==> src/rtl/ucdp_afifo_rdstrm.sv <==
// ucdp_afifo_rdstrm: drains a first-word-fall-through FIFO read port into a 2-entry buffered valid/ready stream
module ucdp_afifo_rdstrm #(
    parameter int dwidth_p = 8,
    parameter int awidth_p = 4
) (
    input  logic                clk_i,
    input  logic                rst_an_i,
    output logic                fifo_rd_en_o,
    input  logic [dwidth_p-1:0] fifo_rd_data_i,
    input  logic                fifo_rd_empty_i,
    input  logic [awidth_p-1:0] fifo_rd_data_avail_i,
    input  logic [awidth_p-1:0] thresh_i,
    input  logic                flush_i,
    output logic                valid_o,
    output logic [dwidth_p-1:0] data_o,
    input  logic                ready_i,
    output logic                busy_o,
    output logic [7:0]          drop_cnt_o
);
    typedef enum logic [1:0] {idle_s, xfer_s, flush_s} state_t;

    localparam logic [awidth_p-1:0] depth = awidth_p'(2 ** (awidth_p - 1));

    state_t                state;
    state_t                state_nxt;
    logic   [1:0]          cnt;
    logic   [1:0]          cnt_nxt;
    logic   [dwidth_p-1:0] buf0;
    logic   [dwidth_p-1:0] buf1;
    logic   [awidth_p-1:0] thr;
    logic                  pop;
    logic                  push;
    logic                  hs;

    assign thr     = (thresh_i == '0) ? awidth_p'(1) : (thresh_i > depth) ? depth : thresh_i;
    assign pop     = fifo_rd_en_o & ~fifo_rd_empty_i;
    assign push    = pop & (state == xfer_s);
    assign valid_o = (cnt != 2'd0) & (state != flush_s);
    assign hs      = valid_o & ready_i;
    assign cnt_nxt = flush_i ? 2'd0 : cnt + {1'b0, push} - {1'b0, hs};
    assign data_o  = buf0;
    assign busy_o  = (state != idle_s);

    // next state and FIFO pop request; the pop never looks at ready_i, only at buffer occupancy
    always_comb begin
        state_nxt    = state;
        fifo_rd_en_o = 1'b0;
        case (state)
            idle_s: begin
                if (!fifo_rd_empty_i && fifo_rd_data_avail_i >= thr) state_nxt = xfer_s;
            end
            xfer_s: begin
                fifo_rd_en_o = ~fifo_rd_empty_i & ~cnt[1];
                if (fifo_rd_empty_i && (cnt == 2'd0 || (cnt == 2'd1 && hs))) state_nxt = idle_s;
            end
            flush_s: begin
                fifo_rd_en_o = ~fifo_rd_empty_i;
                if (fifo_rd_empty_i) state_nxt = idle_s;
            end
            default: state_nxt = idle_s;
        endcase
        if (flush_i) state_nxt = flush_s;
    end

    // state register
    always_ff @(posedge clk_i or negedge rst_an_i) begin
        if (!rst_an_i) begin
            state <= idle_s;
        end else begin
            state <= state_nxt;
        end
    end

    // output buffer (buf0 is the head) and flush drop counter
    always_ff @(posedge clk_i or negedge rst_an_i) begin
        if (!rst_an_i) begin
            cnt        <= 2'd0;
            buf0       <= '0;
            buf1       <= '0;
            drop_cnt_o <= 8'd0;
        end else begin
            cnt <= cnt_nxt;
            if (hs) buf0 <= (cnt == 2'd1) ? fifo_rd_data_i : buf1;
            else if (push && cnt == 2'd0) buf0 <= fifo_rd_data_i;
            if (push) buf1 <= fifo_rd_data_i;
            if (state == flush_s) drop_cnt_o <= drop_cnt_o + {7'd0, pop & ~&drop_cnt_o};
            else if (flush_i) drop_cnt_o <= {6'd0, cnt} + {7'd0, pop};
        end
    end
endmodule
==> config.mk <==
export PLATFORM = asap7
export DESIGN_NAME = ucdp_afifo_rdstrm
export DESIGN_NICKNAME = d
export VERILOG_FILES = /design/src/rtl/ucdp_afifo_rdstrm.sv
export SDC_FILE = /design/constraint.sdc
export NUM_CORES = 1
export LEC_CHECK = 0
export BUFFER_PORTS_ARGS = -buffer_cell BUFx4_ASAP7_75t_R
export CAP_MARGIN = 20
export CORE_MARGIN = 1
export CORE_UTILIZATION = 40
export CORNER = TC
export DETAILED_ROUTE_END_ITERATION = 10
export GPL_TIMING_DRIVEN = 0
export PLACE_DENSITY = 0.67
export SYNTH_ARGS = -nofsm -noshare
export SYNTH_HDL_FRONTEND = slang
export SYNTH_SLANG_ARGS = --single-unit
==> constraint.sdc <==
# times in ps, capacitances in fF
create_clock -name clk_i -period 319 [get_ports clk_i]
set_clock_uncertainty 10 [all_clocks]
set_input_delay 95.7 -clock clk_i [delete_from_list [all_inputs] [get_ports clk_i]]
set_output_delay 95.7 -clock clk_i [all_outputs]
set_load 2 [all_outputs]
# Word-level counts from Yosys, hierarchy flattened
# Cells that the tools add are included.
totals:
  in_bits: 21
  elab_cells: 56
  reg_bits: 28
  output_inout_bits: 19
classes:
  reduce_logical: 16
  bitwise: 8
  addsub: 4
  n_eq_ne: 7
  n_lt_le_gt_ge: 2
  mux: 14
ops:
  columns: ["op", "n"]
  rows:
  - ["2-to-1 mux 8 bit", 5]
  - ["2-to-1 mux 2 bit", 5]
  - ["adder 8 x 1 -> 8 bit", 1]
  - ["2-to-1 mux 4 bit", 2]
  - ["AND reduction 8 bit", 1]
  - ["nonzero test 2 bit", 4]
  - ["bitwise AND 1 bit", 6]
  - ["!= test 3 bit (second input constant)", 2]
  - ["case mux 2 bit (3 select lines)", 1]
  - ["equality test 2 x 1 -> 1 bit (second input constant)", 2]
  - ["greater-or-equal comparator 4 bit", 1]
  - ["greater-than comparator 4 bit (second input constant)", 1]
  - ["logical AND 1 bit", 4]
  - ["logical NOT 2 bit", 2]
  - ["logical NOT 4 bit", 1]
  - ["adder 2 x 1 -> 3 bit", 1]
  - ["!= test 3 x 2 -> 1 bit (second input constant)", 1]
  - ["AND reduction 3 bit", 1]
  - ["adder 2 x 1 -> 2 bit", 1]
  - ["equality test 2 bit (second input constant)", 1]
  - ["logical NOT 1 bit", 2]
  - ["!= test 2 bit (second input constant)", 1]
  - ["NOT 1 bit", 2]
  - ["case mux 1 bit (2 select lines)", 1]
  - ["2 further kinds", 2]

# Logic depth before layout (Yosys ltp)
# Gate-level depths: netlist of the first run.
depth:
  word_depth: 9
  ltp_mapped: 7
  ltp_nobuf: 5

# Worst setup path before layout of the first run
# No wires, ideal clock.
synth_timing:
  path_kind: "register -> register"
  from: "register drop_cnt_o[4]"
  to: "register drop_cnt_o[4]"
  setup_time_ps: 20.1
  path_stages_with_launch: 7
  path_slack_ps: 14.4
  t_arrival_ps: 274.5
  path_buffers: 1
  synth_period_minus_slack_ps: 304.6
  required_time_ps: 288.9
  cell_sequence: "DFFASRHQNx1 > OR4x1 > OR5x1 > NAND3x1 > BUFx6f > OR3x1 > AND3x2"
synth_via:
  elab_chain_len: 5
synth_rtl:
  columns: ["element", "line", "text"]
  rows:
  - ["from (decl)", "18", "output logic [7:0] drop_cnt_o"]
  - ["from (signal assigned)", "86", "if (state == flush_s) drop_cnt_o <= drop_cnt_o + {7'd0, pop & ~&drop_cnt_o};"]
  - ["from (signal assigned)", "87", "else if (flush_i) drop_cnt_o <= {6'd0, cnt} + {7'd0, pop};"]
  - ["AND reduction 8 bit", "86", null]
  - ["logical NOT 1 bit", "86", null]
  - ["bitwise AND 1 bit", "86", null]
  - ["adder 8 x 1 -> 8 bit (*)", "86", null]
  - ["2-to-1 mux 8 bit (*)", "86", null]
# Every way passes the cells marked *; elsewhere a longest branch is shown, timed or not.
# A chain may end at the register's enable or synchronous reset.

# Worst setup path after layout of the first run
layout_timing:
  from: "register state[1]"
  to: "output port fifo_rd_en_o"
layout_via:
  elab_chain_len: 2
  word_cells_on_any_way: 3
  classes_between: "eq/ne: 2; mux: 1"
layout_rtl:
  columns: ["element", "line", "text"]
  rows:
  - ["from (decl)", "24", "state_t state;"]
  - ["from (signal assigned)", "68", "state <= idle_s;"]
  - ["from (signal assigned)", "70", "state <= state_nxt;"]
  - ["equality test 2 bit / equality test 2 x 1 -> 1 bit (equally long branches)", "48", "case (state)"]
  - ["case mux 1 bit (2 select lines) (*)", "48", null]
  - ["to (decl)", "8", "output logic fifo_rd_en_o,"]
# Marked as above.

==> results.sh, run 1 <==
export IMPL_dieWidth_um=9.51
export IMPL_min_period_over_period_pct=102
export IMPL_synth_most_common_cell="DFFASRHQNx1"
export IMPL_period_needed_ps=324
export IMPL_ir_worst_vdd_v=0.00226
export IMPL_gp_congestion=0.532
export IMPL_r2r_cells=6
export IMPL_ios=40
export IMPL_avgSynthCellArea_um2=0.143
export IMPL_synth_seq_cells=28
export IMPL_syn_area_um2=22.6
export IMPL_clock_fmax_mhz=3080
export IMPL_netlist_instances=158
export IMPL_grt_use_m2_pct=12.4
export IMPL_ant_nets=0
export IMPL_clkLatencyLatePin_ps=53
export IMPL_nNetsFinal=261
export IMPL_ys_warn_count=1
export IMPL_dr_pass1_iters=4
export IMPL_diodes=0
export IMPL_crit_path_end_kind="primary output"
export IMPL_required_ps=213
export IMPL_wl_per_cell_um=1.40
export IMPL_cp_cell_sequence="INVx2 -> OR3x1 -> AOI21x1 -> BUFx4f"
export IMPL_core_rowCount=27
export IMPL_yosys_top_cells_area="DFFASRHQNx1 47%, AO21x1 7.0%, INVx1 5.0%"
export IMPL_crit_fanout=3
export IMPL_hold_class="primary input to asynchronous set/reset pin"
export IMPL_path_class="flip-flop to primary output"
export IMPL_synth_flop_cell="DFFASRHQNx1"
export IMPL_grt_pass1_vias=1560
export IMPL_max_cap_violations=0
export IMPL_cp_slowest_cell="DFFASRHQNx1"
export IMPL_synth_top_area_share_pct=47.0
export IMPL_start_util_pct=41.5
export IMPL_synth_top_area_cell="DFFASRHQNx1"
export IMPL_power_mw=0.291
export IMPL_hpwl_um=305
export IMPL_powerDensity_nw_per_um2=9450
export IMPL_critPathLaunchType="flip-flop"
export IMPL_viasPerCell=5.68
export IMPL_io_buffers=38
export IMPL_cts_made_buffers=3
export IMPL_relSlewSlack_pct=78.2
export IMPL_route_detailed_drc=0
export IMPL_dpl_cell_area_um2=29.2
export IMPL_p_leak_nw=23.7
export IMPL_final_util_pct=56.6
export IMPL_worst_slack_ps=-5.35
export IMPL_cts_hold_buf=0
export IMPL_cts_tree="done"
export IMPL_syn2layout_area_growth_pct=36.2
export IMPL_setup_violations=1
export IMPL_cts_sinks=28
export IMPL_worst_pin_slew_ps=69.7
export IMPL_pre_cts_slack_ps=1.83
export IMPL_drtIter0Drc=61
export IMPL_coreArea_um2=54.3
export IMPL_status="finished, violations left"
export IMPL_grt_usage_pct=5.85
export IMPL_busiest_layer="M2"
export IMPL_cp_arrival_ps=219
export IMPL_drive_gt1_share_pct=38.5
export IMPL_gr_usage_m3_pct=12.1
export IMPL_vias=1665
export IMPL_clock_root_buffer="BUFx2"
export IMPL_cts_max_level=1
export IMPL_yosys_top_cells_count="28 x DFFASRHQNx1, 26 x INVx1, 18 x AO21x1"
export IMPL_synth_distinct_cells=30
export IMPL_violations="setup timing"
export IMPL_die_height_um=9.51
export IMPL_drt_wl_total_um=409
export IMPL_grt_pass1_wl_um=679
export IMPL_grt_ovfl_total=0
export IMPL_synthArstFlopShare_pct=100
export IMPL_clk_path_buf_depth=2
export IMPL_clkTransAtPathRegs_ps=49
export IMPL_grt_max_degree=29
export IMPL_cpPeakStageDelay_ps=72
export IMPL_rsz0062_at_grt="yes"
export IMPL_yosysSeqAreaShare_pct=47.0
export IMPL_finalHoldViolCount=0
export IMPL_grt_util_m4_pct=1.65
export IMPL_final_max_slew_viol_count=0
export IMPL_die_area_um2=90.5
export IMPL_post_route_cell_area_um2=30.7
[power breakdown]
part,switching [mW],internal [mW]
clock,0.0320,0.0112
sequential,0.0197,0.115
combinational,0.0458,0.0663
[per-layer routing]
| layer | vias up | wire, µm |
|---|---|---|
| M3 | 84 | 206 |
| M4 | 22 | 28 |
| M1 | 659 | - |
| M7 | - | 0 |
| M5 | 0 | 20 |
| M6 | 0 | 0 |
| M2 | 900 | 154 |
[final timing paths]
check                      slack [ps]                         to                      start
min in group clk_i                 44           cnt[1]$_DFF_PN0_                    flush_i
min reg2reg                        50  drop_cnt_o[7]$_DFFE_PN0P_  drop_cnt_o[7]$_DFFE_PN0P_
min                                35       state[0]$_DFFE_PN0P_                   rst_an_i
max reg2reg                        10  drop_cnt_o[4]$_DFFE_PN0P_  drop_cnt_o[3]$_DFFE_PN0P_
max                                -5               fifo_rd_en_o       state[1]$_DFFE_PN0P_
max in group asynchronous         239        buf1[0]$_DFFE_PN0P_                   rst_an_i
[cells in the final DEF, fill, tap and decap left out]
cell and n:
AND4x1 1, AOI21x1 2, BUFx6f 2, INVx1 24, AO22x1 1, NAND2x2 1, AO21x1 18, OA211x2 4
OAI22x1 5, OR2x2 4, AO21x2 2, AO211x2 2, OR5x1 1, AOI221x1 1, NOR2x1 12, DFFASRHQNx1 28
AND2x2 3, AND3x2 1, INVx3 1, NAND3x1 1, AOI211x1 1, NAND2x1 10, OAI21x1 2, BUFx3 12
OA21x2 10, TIEHIx1 28, XNOR2x1 1, OR3x1 5, OR4x1 1, AO221x1 3, XNOR2x2 2, BUFx4 36
BUFx4f 2, BUFx2 8, INVx2 2, AND3x1 2
[kinds of logic (layout without fill, tap and decap cells)]
| kind of cell | after synthesis | in the layout | synth area share [%] |
|---|---|---|---|
| AO/OA/AOI/OAI | 51 | 51 | 26.0 |
| XOR/XNOR | 3 | 3 | 2.20 |
| buffers and inverters | 33 | 87 | 7.62 |
| flip-flops | 28 | 28 | 47.0 |
| other | 1 | 28 | 0.194 |
| AND/OR/NAND/NOR | 42 | 42 | 16.9 |
[per-stage QoR]
step | std cells | TNS (ps) | hold WS, ps
detailed placement | 277 | 0 | 53.8
global route | 293 | -10.5 | 34.5
finish | 293 | -5.35 | 34.7
global placement | 277 | 0 | 53.5
floorplan | 185 | 0 | 47.4
CTS | 290 | -6.01 | 34.7
[what timing repair did]
item | 4_1_cts | 5_1_grt
setup buffers | 9 | 3
cloned | 0 | 0
setup endpoints to repair | 5 | 6
resized for setup | 6 | 1
pin swaps | 2 | 3
endpoints found under the hold margin | 0 | 0
[area by class of cell]
cell class | instances | area [µm²]
tap | 54 | 1.57
multi-input combinational | 96 | 10.2
timing repair buffer | 50 | 4.96
sequential | 28 | 10.6
clock buffer | 3 | 0.219
clock inverter | 1 | 0.0729
buffer | 7 | 0.656
tie | 28 | 1.22
inverter | 26 | 1.17
fill | 304 | 23.6
[worst max-delay path: cells and delay by family (launching register included)]
family | cells | cell delay [ps]
buffers and inverters | 2 | 39
flip-flops | 1 | 72
AND/OR/NAND/NOR | 1 | 35
AO/OA/AOI/OAI | 1 | 19
[state kept, by name, indices dropped and copies added (netlist names)]
| register | cells |
|---|---|
| buf1 | 8 |
| cnt | 2 |
| data_o | 8 |
| drop_cnt_o | 8 |
| state | 2 |
(Power assumes the default switching activity.)
==> run 2, diff against run 1 <==
Settings changed: CELL_PAD_IN_SITES_DETAIL_PLACEMENT from default to 0, CELL_PAD_IN_SITES_GLOBAL_PLACEMENT from default to 1, PLACE_DENSITY 0.67 to 0.8.
==> results.sh, run 2 (same netlist as run 1, synthesis figures left out) <==
export IMPL_status="finished, violations left"
export IMPL_violations="setup timing"
export IMPL_max_cap_violations=0
export IMPL_grt_pass1_wl_um=703
export IMPL_viasPerCell=5.78
export IMPL_rrSetupSlack_ps=9
export IMPL_grt_usage_pct=6.05
export IMPL_cts_hold_buf=0
export IMPL_crit_path_end_kind="primary output"
export IMPL_cp_arrival_ps=215
export IMPL_relSlewSlack_pct=78.0
export IMPL_die_area_um2=90.5
export IMPL_cpPeakStageDelay_ps=69
export IMPL_fin_cells=290
export IMPL_vias=1675
export IMPL_clk_path_buf_depth=2
export IMPL_period_needed_ps=321
export IMPL_switching_share_pct=33.0
export IMPL_cts_max_level=1
export IMPL_hold_class="primary input to asynchronous set/reset pin"
export IMPL_min_period_over_period_pct=100
export IMPL_ios=40
export IMPL_start_util_pct=41.5
export IMPL_dieWidth_um=9.51
export IMPL_layout_commonest_cell="BUFx4"
export IMPL_drtIter0Drc=53
export IMPL_clock_fmax_mhz=3120
export IMPL_p_leak_nw=23.4
export IMPL_worst_pin_slew_ps=70.5
export IMPL_clkPwrFrac_pct=13.7
export IMPL_ir_worst_vdd_v=0.00207
export IMPL_grt_ovfl_total=0
export IMPL_critPathLaunchType="flip-flop"
export IMPL_multi_input_area_um2=10.2
export IMPL_drive_gt1_share_pct=37.7
export IMPL_nNetsFinal=259
export IMPL_post_route_cell_area_um2=30.5
export IMPL_clkLatencyLatePin_ps=50
export IMPL_cts_tree="done"
export IMPL_dr_pass1_iters=2
export IMPL_p_sw_mw=0.0954
export IMPL_mostFrequentLayoutCells="36 x BUFx4, 28 x DFFASRHQNx1, 28 x TIEHIx1"
export IMPL_path_class="flip-flop to primary output"
export IMPL_drt_wl_total_um=429
export IMPL_setup_violations=1
export IMPL_diodes=0
export IMPL_finalHoldViolCount=0
export IMPL_final_max_slew_viol_count=0
export IMPL_crit_fanout=3
export IMPL_dp_cells=277
export IMPL_core_rowCount=27
export IMPL_combPwrFrac_pct=39.7
export IMPL_dpl_cell_area_um2=29.2
export IMPL_route_detailed_drc=0
export IMPL_intPower_mw=0.194
export IMPL_register_area_um2=10.6
export IMPL_cts_sinks=28
export IMPL_startpoint="state[0]$_DFFE_PN0P_"
export IMPL_pwr_share_seq_pct=46.6
export IMPL_syn2layout_area_growth_pct=35.2
export IMPL_path_buf_inv=2
export IMPL_clock_root_buffer="BUFx2"
export IMPL_cp_top_family="flip-flops"
export IMPL_wl_per_cell_um=1.48
export IMPL_worst_slack_ps=-1.58
export IMPL_cts_made_buffers=3
export IMPL_die_height_um=9.51
export IMPL_io_buffers=38
export IMPL_required_ps=213
export IMPL_powerDensity_nw_per_um2=9470
export IMPL_coreArea_um2=54.3
export IMPL_gp_congestion=0.492
export IMPL_cp_cell_sequence="BUFx6f -> OR3x1 -> AOI21x1 -> BUFx4f"
export IMPL_hpwl_um=305
export IMPL_clkTransAtPathRegs_ps=45
export IMPL_rsz0062_at_grt="yes"
export IMPL_fillCellCount=317
export IMPL_grt_max_degree=29
export IMPL_cp_slowest_cell="DFFASRHQNx1"
export IMPL_r2r_start="drop_cnt_o[5]$_DFFE_PN0P_"
export IMPL_ant_nets=0
export IMPL_grt_pass1_vias=1554
==> run 2: cell count changes in the layout (fill, tap and decap cells not counted) <==
cell / delta
INVx3: -1
BUFx3: -2
BUFx6f: +1
BUFx4f: -1
==> run 2: power groups by stage <==
stage / clock network (mW) / logic [mW] / registers [mW]
after CTS: 0.0405 / 0.114 / 0.135
after global routing: 0.0435 / 0.121 / 0.136
after floorplan: 0 / 0.0676 / 0.137
final: 0.0395 / 0.115 / 0.135
after detailed placement: 0 / 0.106 / 0.140
after global placement: 0 / 0.106 / 0.140
==> run 2: final cells by class <==
| cell class | instances | share of cell area, % |
|---|---|---|
| plain buffers | 7 | 2.15 |
| clock buffers | 3 | 0.717 |
| inverters | 26 | 3.82 |
| multi-input cells | 96 | 33.6 |
| flip-flops and latches | 28 | 34.8 |
| well taps | 54 | 5.16 |
| tie cells | 28 | 4.01 |
| repair buffers | 48 | 15.8 |
==> run 2: path summary, 6_finish.rpt <==
kind | cells past startpoint | end
worst max-delay path | 4 | fifo_rd_en_o
worst min-delay path | 1 | data_o[6]$_DFFE_PN0P_
worst max register to register | 6 | drop_cnt_o[4]$_DFFE_PN0P_
worst min register to register | 1 | drop_cnt_o[7]$_DFFE_PN0P_
max in group asynchronous | 1 | buf1[7]$_DFFE_PN0P_
min in group clk_i | 2 | cnt[1]$_DFF_PN0_
==> run 2: worst reg2reg max path: stages (launching register included) <==
cell and delay, ps:
DFFASRHQNx1 76, OR4x1 55, OR5x1 59, NAND3x1 27, BUFx6f 27, OR3x1 19, AND3x2 26
==> run 2: timing repair <==
action,CTS,global route
pin swaps,3,2
setup endpoints to repair,6,6
gates resized for setup,6,2
setup buffers,8,2
==> run 2: layer usage <==
layer / track usage (%) / share of wire, % / up-vias / routed length (µm)
M7: 0 / 0 / - / 0
M6: 0 / 0 / 0 / 0
M5: 1.78 / 4.4 / 0 / 19
M4: 1.84 / 8.4 / 21 / 36
M3: 11.2 / 45 / 88 / 193
M2: 14.9 / 42 / 911 / 180
M1: - / - / 655 / -
==> run 2: metrics by stage <==
step	util [%]	TNS [ps]	setup WS [ps]	hold slack [ps]	power [mW]
2_1_floorplan	-	0	14.4	47.4	0.205
3_3_place_gp	53.8	-0.461	-0.461	49.8	0.246
3_5_place_dp	53.8	-0.595	-0.595	50.3	0.246
4_1_cts	55.8	-5.49	-5.49	37.1	0.290
5_1_grt	56.2	-11.3	-11.3	34.3	0.300
6_report	56.2	-1.58	-1.58	36.1	0.289
==> run 3, diff against run 2 <==
Settings changed: CORE_UTILIZATION 40 to 39, PLACE_DENSITY 0.8 to 0.81.
Clock period 319 ps to 280 ps, I/O delays scaled along.
==> results.sh, run 3 (same netlist as run 1, synthesis figures left out) <==
export IMPL_gp_congestion=0.524
export IMPL_wl_per_cell_um=1.44
export IMPL_clkLatencyLatePin_ps=52
export IMPL_cts_sinks=28
export IMPL_clk_path_buf_depth=2
export IMPL_max_cap_violations=0
export IMPL_fin_cells=317
export IMPL_register_area_um2=10.6
export IMPL_fillCellCount=319
export IMPL_die_area_um2=92.3
export IMPL_clkPwrFrac_pct=13.8
export IMPL_cp_top_family="flip-flops"
export IMPL_coreArea_um2=55.1
export IMPL_clock_fmax_mhz=3130
export IMPL_drive_gt1_share_pct=47.9
export IMPL_hpwl_um=304
export IMPL_core_rowCount=27
export IMPL_vias=1791
export IMPL_nNetsFinal=285
export IMPL_post_route_cell_area_um2=34.1
export IMPL_combPwrFrac_pct=43.5
export IMPL_cts_made_buffers=3
export IMPL_diodes=0
export IMPL_start_util_pct=41.0
export IMPL_die_height_um=9.61
export IMPL_worst_slack_ps=-39.4
export IMPL_mostFrequentLayoutCells="32 x BUFx3, 30 x BUFx4, 28 x DFFASRHQNx1, 28 x TIEHIx1, 19 x INVx1"
export IMPL_reg2reg_to="drop_cnt_o[1]$_DFFE_PN0P_"
export IMPL_route_detailed_drc=0
export IMPL_drtIter0Drc=32
export IMPL_cp_slowest_cell="DFFASRHQNx1"
export IMPL_p_leak_nw=31.1
export IMPL_layout_commonest_cell="BUFx3"
export IMPL_switching_share_pct=33.4
export IMPL_relSlewSlack_pct=77.4
export IMPL_grt_pass1_vias=1667
export IMPL_p_sw_mw=0.119
export IMPL_path_class="flip-flop to primary output"
export IMPL_setup_violations=10
export IMPL_cts_hold_buf=0
export IMPL_crit_fanout=3
export IMPL_final_max_slew_viol_count=0
export IMPL_grt_pass1_wl_um=728
export IMPL_grt_usage_pct=6.31
export IMPL_pre_cts_slack_ps=-31.6
export IMPL_drt_wl_total_um=457
export IMPL_io_buffers=38
export IMPL_finalHoldViolCount=0
export IMPL_status="finished, violations left"
export IMPL_cts_tree="done"
export IMPL_cpPeakStageDelay_ps=71
export IMPL_cp_arrival_ps=225
export IMPL_ir_worst_vdd_v=0.00283
export IMPL_viasPerCell=5.65
export IMPL_rrSetupSlack_ps=-14
export IMPL_clkTransAtPathRegs_ps=48
export IMPL_intPower_mw=0.237
export IMPL_grt_max_degree=29
export IMPL_ios=40
export IMPL_required_ps=186
export IMPL_violations="setup timing"
export IMPL_dieWidth_um=9.61
export IMPL_powerDensity_nw_per_um2=10400
export IMPL_crit_path_end_kind="primary output"
export IMPL_setup_tns_ps=-163
export IMPL_dpl_cell_area_um2=29.2
export IMPL_period_needed_ps=319
export IMPL_dr_pass1_iters=2
export IMPL_cts_max_level=1
export IMPL_r2r_start="drop_cnt_o[2]$_DFFE_PN0P_"
export IMPL_cp_cell_sequence="BUFx6f -> OR3x1 -> AOI21x1 -> BUFx4f"
export IMPL_syn2layout_area_growth_pct=51.2
export IMPL_clock_root_buffer="BUFx2"
export IMPL_worst_pin_slew_ps=72.2
export IMPL_min_period_over_period_pct=114
export IMPL_multi_input_area_um2=10.7
export IMPL_hold_class="primary input to asynchronous set/reset pin"
export IMPL_grt_ovfl_total=0
export IMPL_dp_cells=277
export IMPL_rsz0062_at_grt="yes"
export IMPL_ant_nets=0
export IMPL_r2r_cells=6
export IMPL_pwr_share_seq_pct=42.7
export IMPL_path_buf_inv=2
export IMPL_critPathLaunchType="flip-flop"
export IMPL_fin_hold_ws_ps=19.7
run 3: per-stage QoR:
step / power [mW] / util, %
floorplan: 0.234 / -
global placement: 0.280 / 53.0
detailed placement: 0.281 / 53.0
CTS: 0.346 / 58.2
global route: 0.370 / 61.9
finish: 0.356 / 61.9
run 3: how the worst max path moves through the flow:
| stage | cells after the start | endpoint | slack (ps) | startpoint |
|---|---|---|---|---|
| after floorplan | 6 | drop_cnt_o[4]$_DFFE_PN0P_ | -15 | drop_cnt_o[4]$_DFFE_PN0P_ |
| final | 4 | fifo_rd_en_o | -39 | state[0]$_DFFE_PN0P_ |
| after detailed placement | 6 | drop_cnt_o[4]$_DFFE_PN0P_ | -32 | drop_cnt_o[2]$_DFFE_PN0P_ |
| after CTS | 4 | fifo_rd_en_o | -34 | state[1]$_DFFE_PN0P_ |
| after global placement | 6 | drop_cnt_o[4]$_DFFE_PN0P_ | -31 | drop_cnt_o[2]$_DFFE_PN0P_ |
| after global routing | 4 | fifo_rd_en_o | -50 | state[0]$_DFFE_PN0P_ |
run 3: area by class of cell:
class                   instances  share of cell area (%)
repair buffers                 75                    22.6
clock inverters                 1                   0.214
multi-input cells              96                    31.3
well taps                      54                    4.62
clock buffers                   3                   0.641
plain buffers                   6                    2.14
flip-flops and latches         28                    31.1
tie cells                      28                    3.59
inverters                      26                    3.72
run 3: worst register-to-register path, stage delays in order (launching register included):
cell and delay, ps:
DFFASRHQNx1 76, OR4x1 51, OR5x1 55, NAND3x2 24
BUFx6f 24, BUFx12f 19, AND3x1 25
run 3: power groups by stage:
stage	clock network [mW]	logic [mW]	registers (mW)
after floorplan	0	0.0771	0.157
after global placement	0	0.122	0.159
after detailed placement	0	0.122	0.159
after CTS	0.0503	0.143	0.152
after global routing	0.0534	0.162	0.154
final	0.0491	0.155	0.152
run 3: timing repair:
action	in CTS	in global routing
gates resized for setup	29	16
endpoints found under the setup margin	18	25
pin swaps	11	12
setup buffers	19	17
gates cloned	1	0
run 3: layer usage:
layer / up-vias / wire, µm / GRT usage, %
M1: 707 / - / -
M2: 973 / 172 / 13.6
M3: 88 / 223 / 12.4
M4: 23 / 37 / 1.92
M5: 0 / 24 / 3.10
M6: 0 / 0 / 0
M7: - / 0 / 0
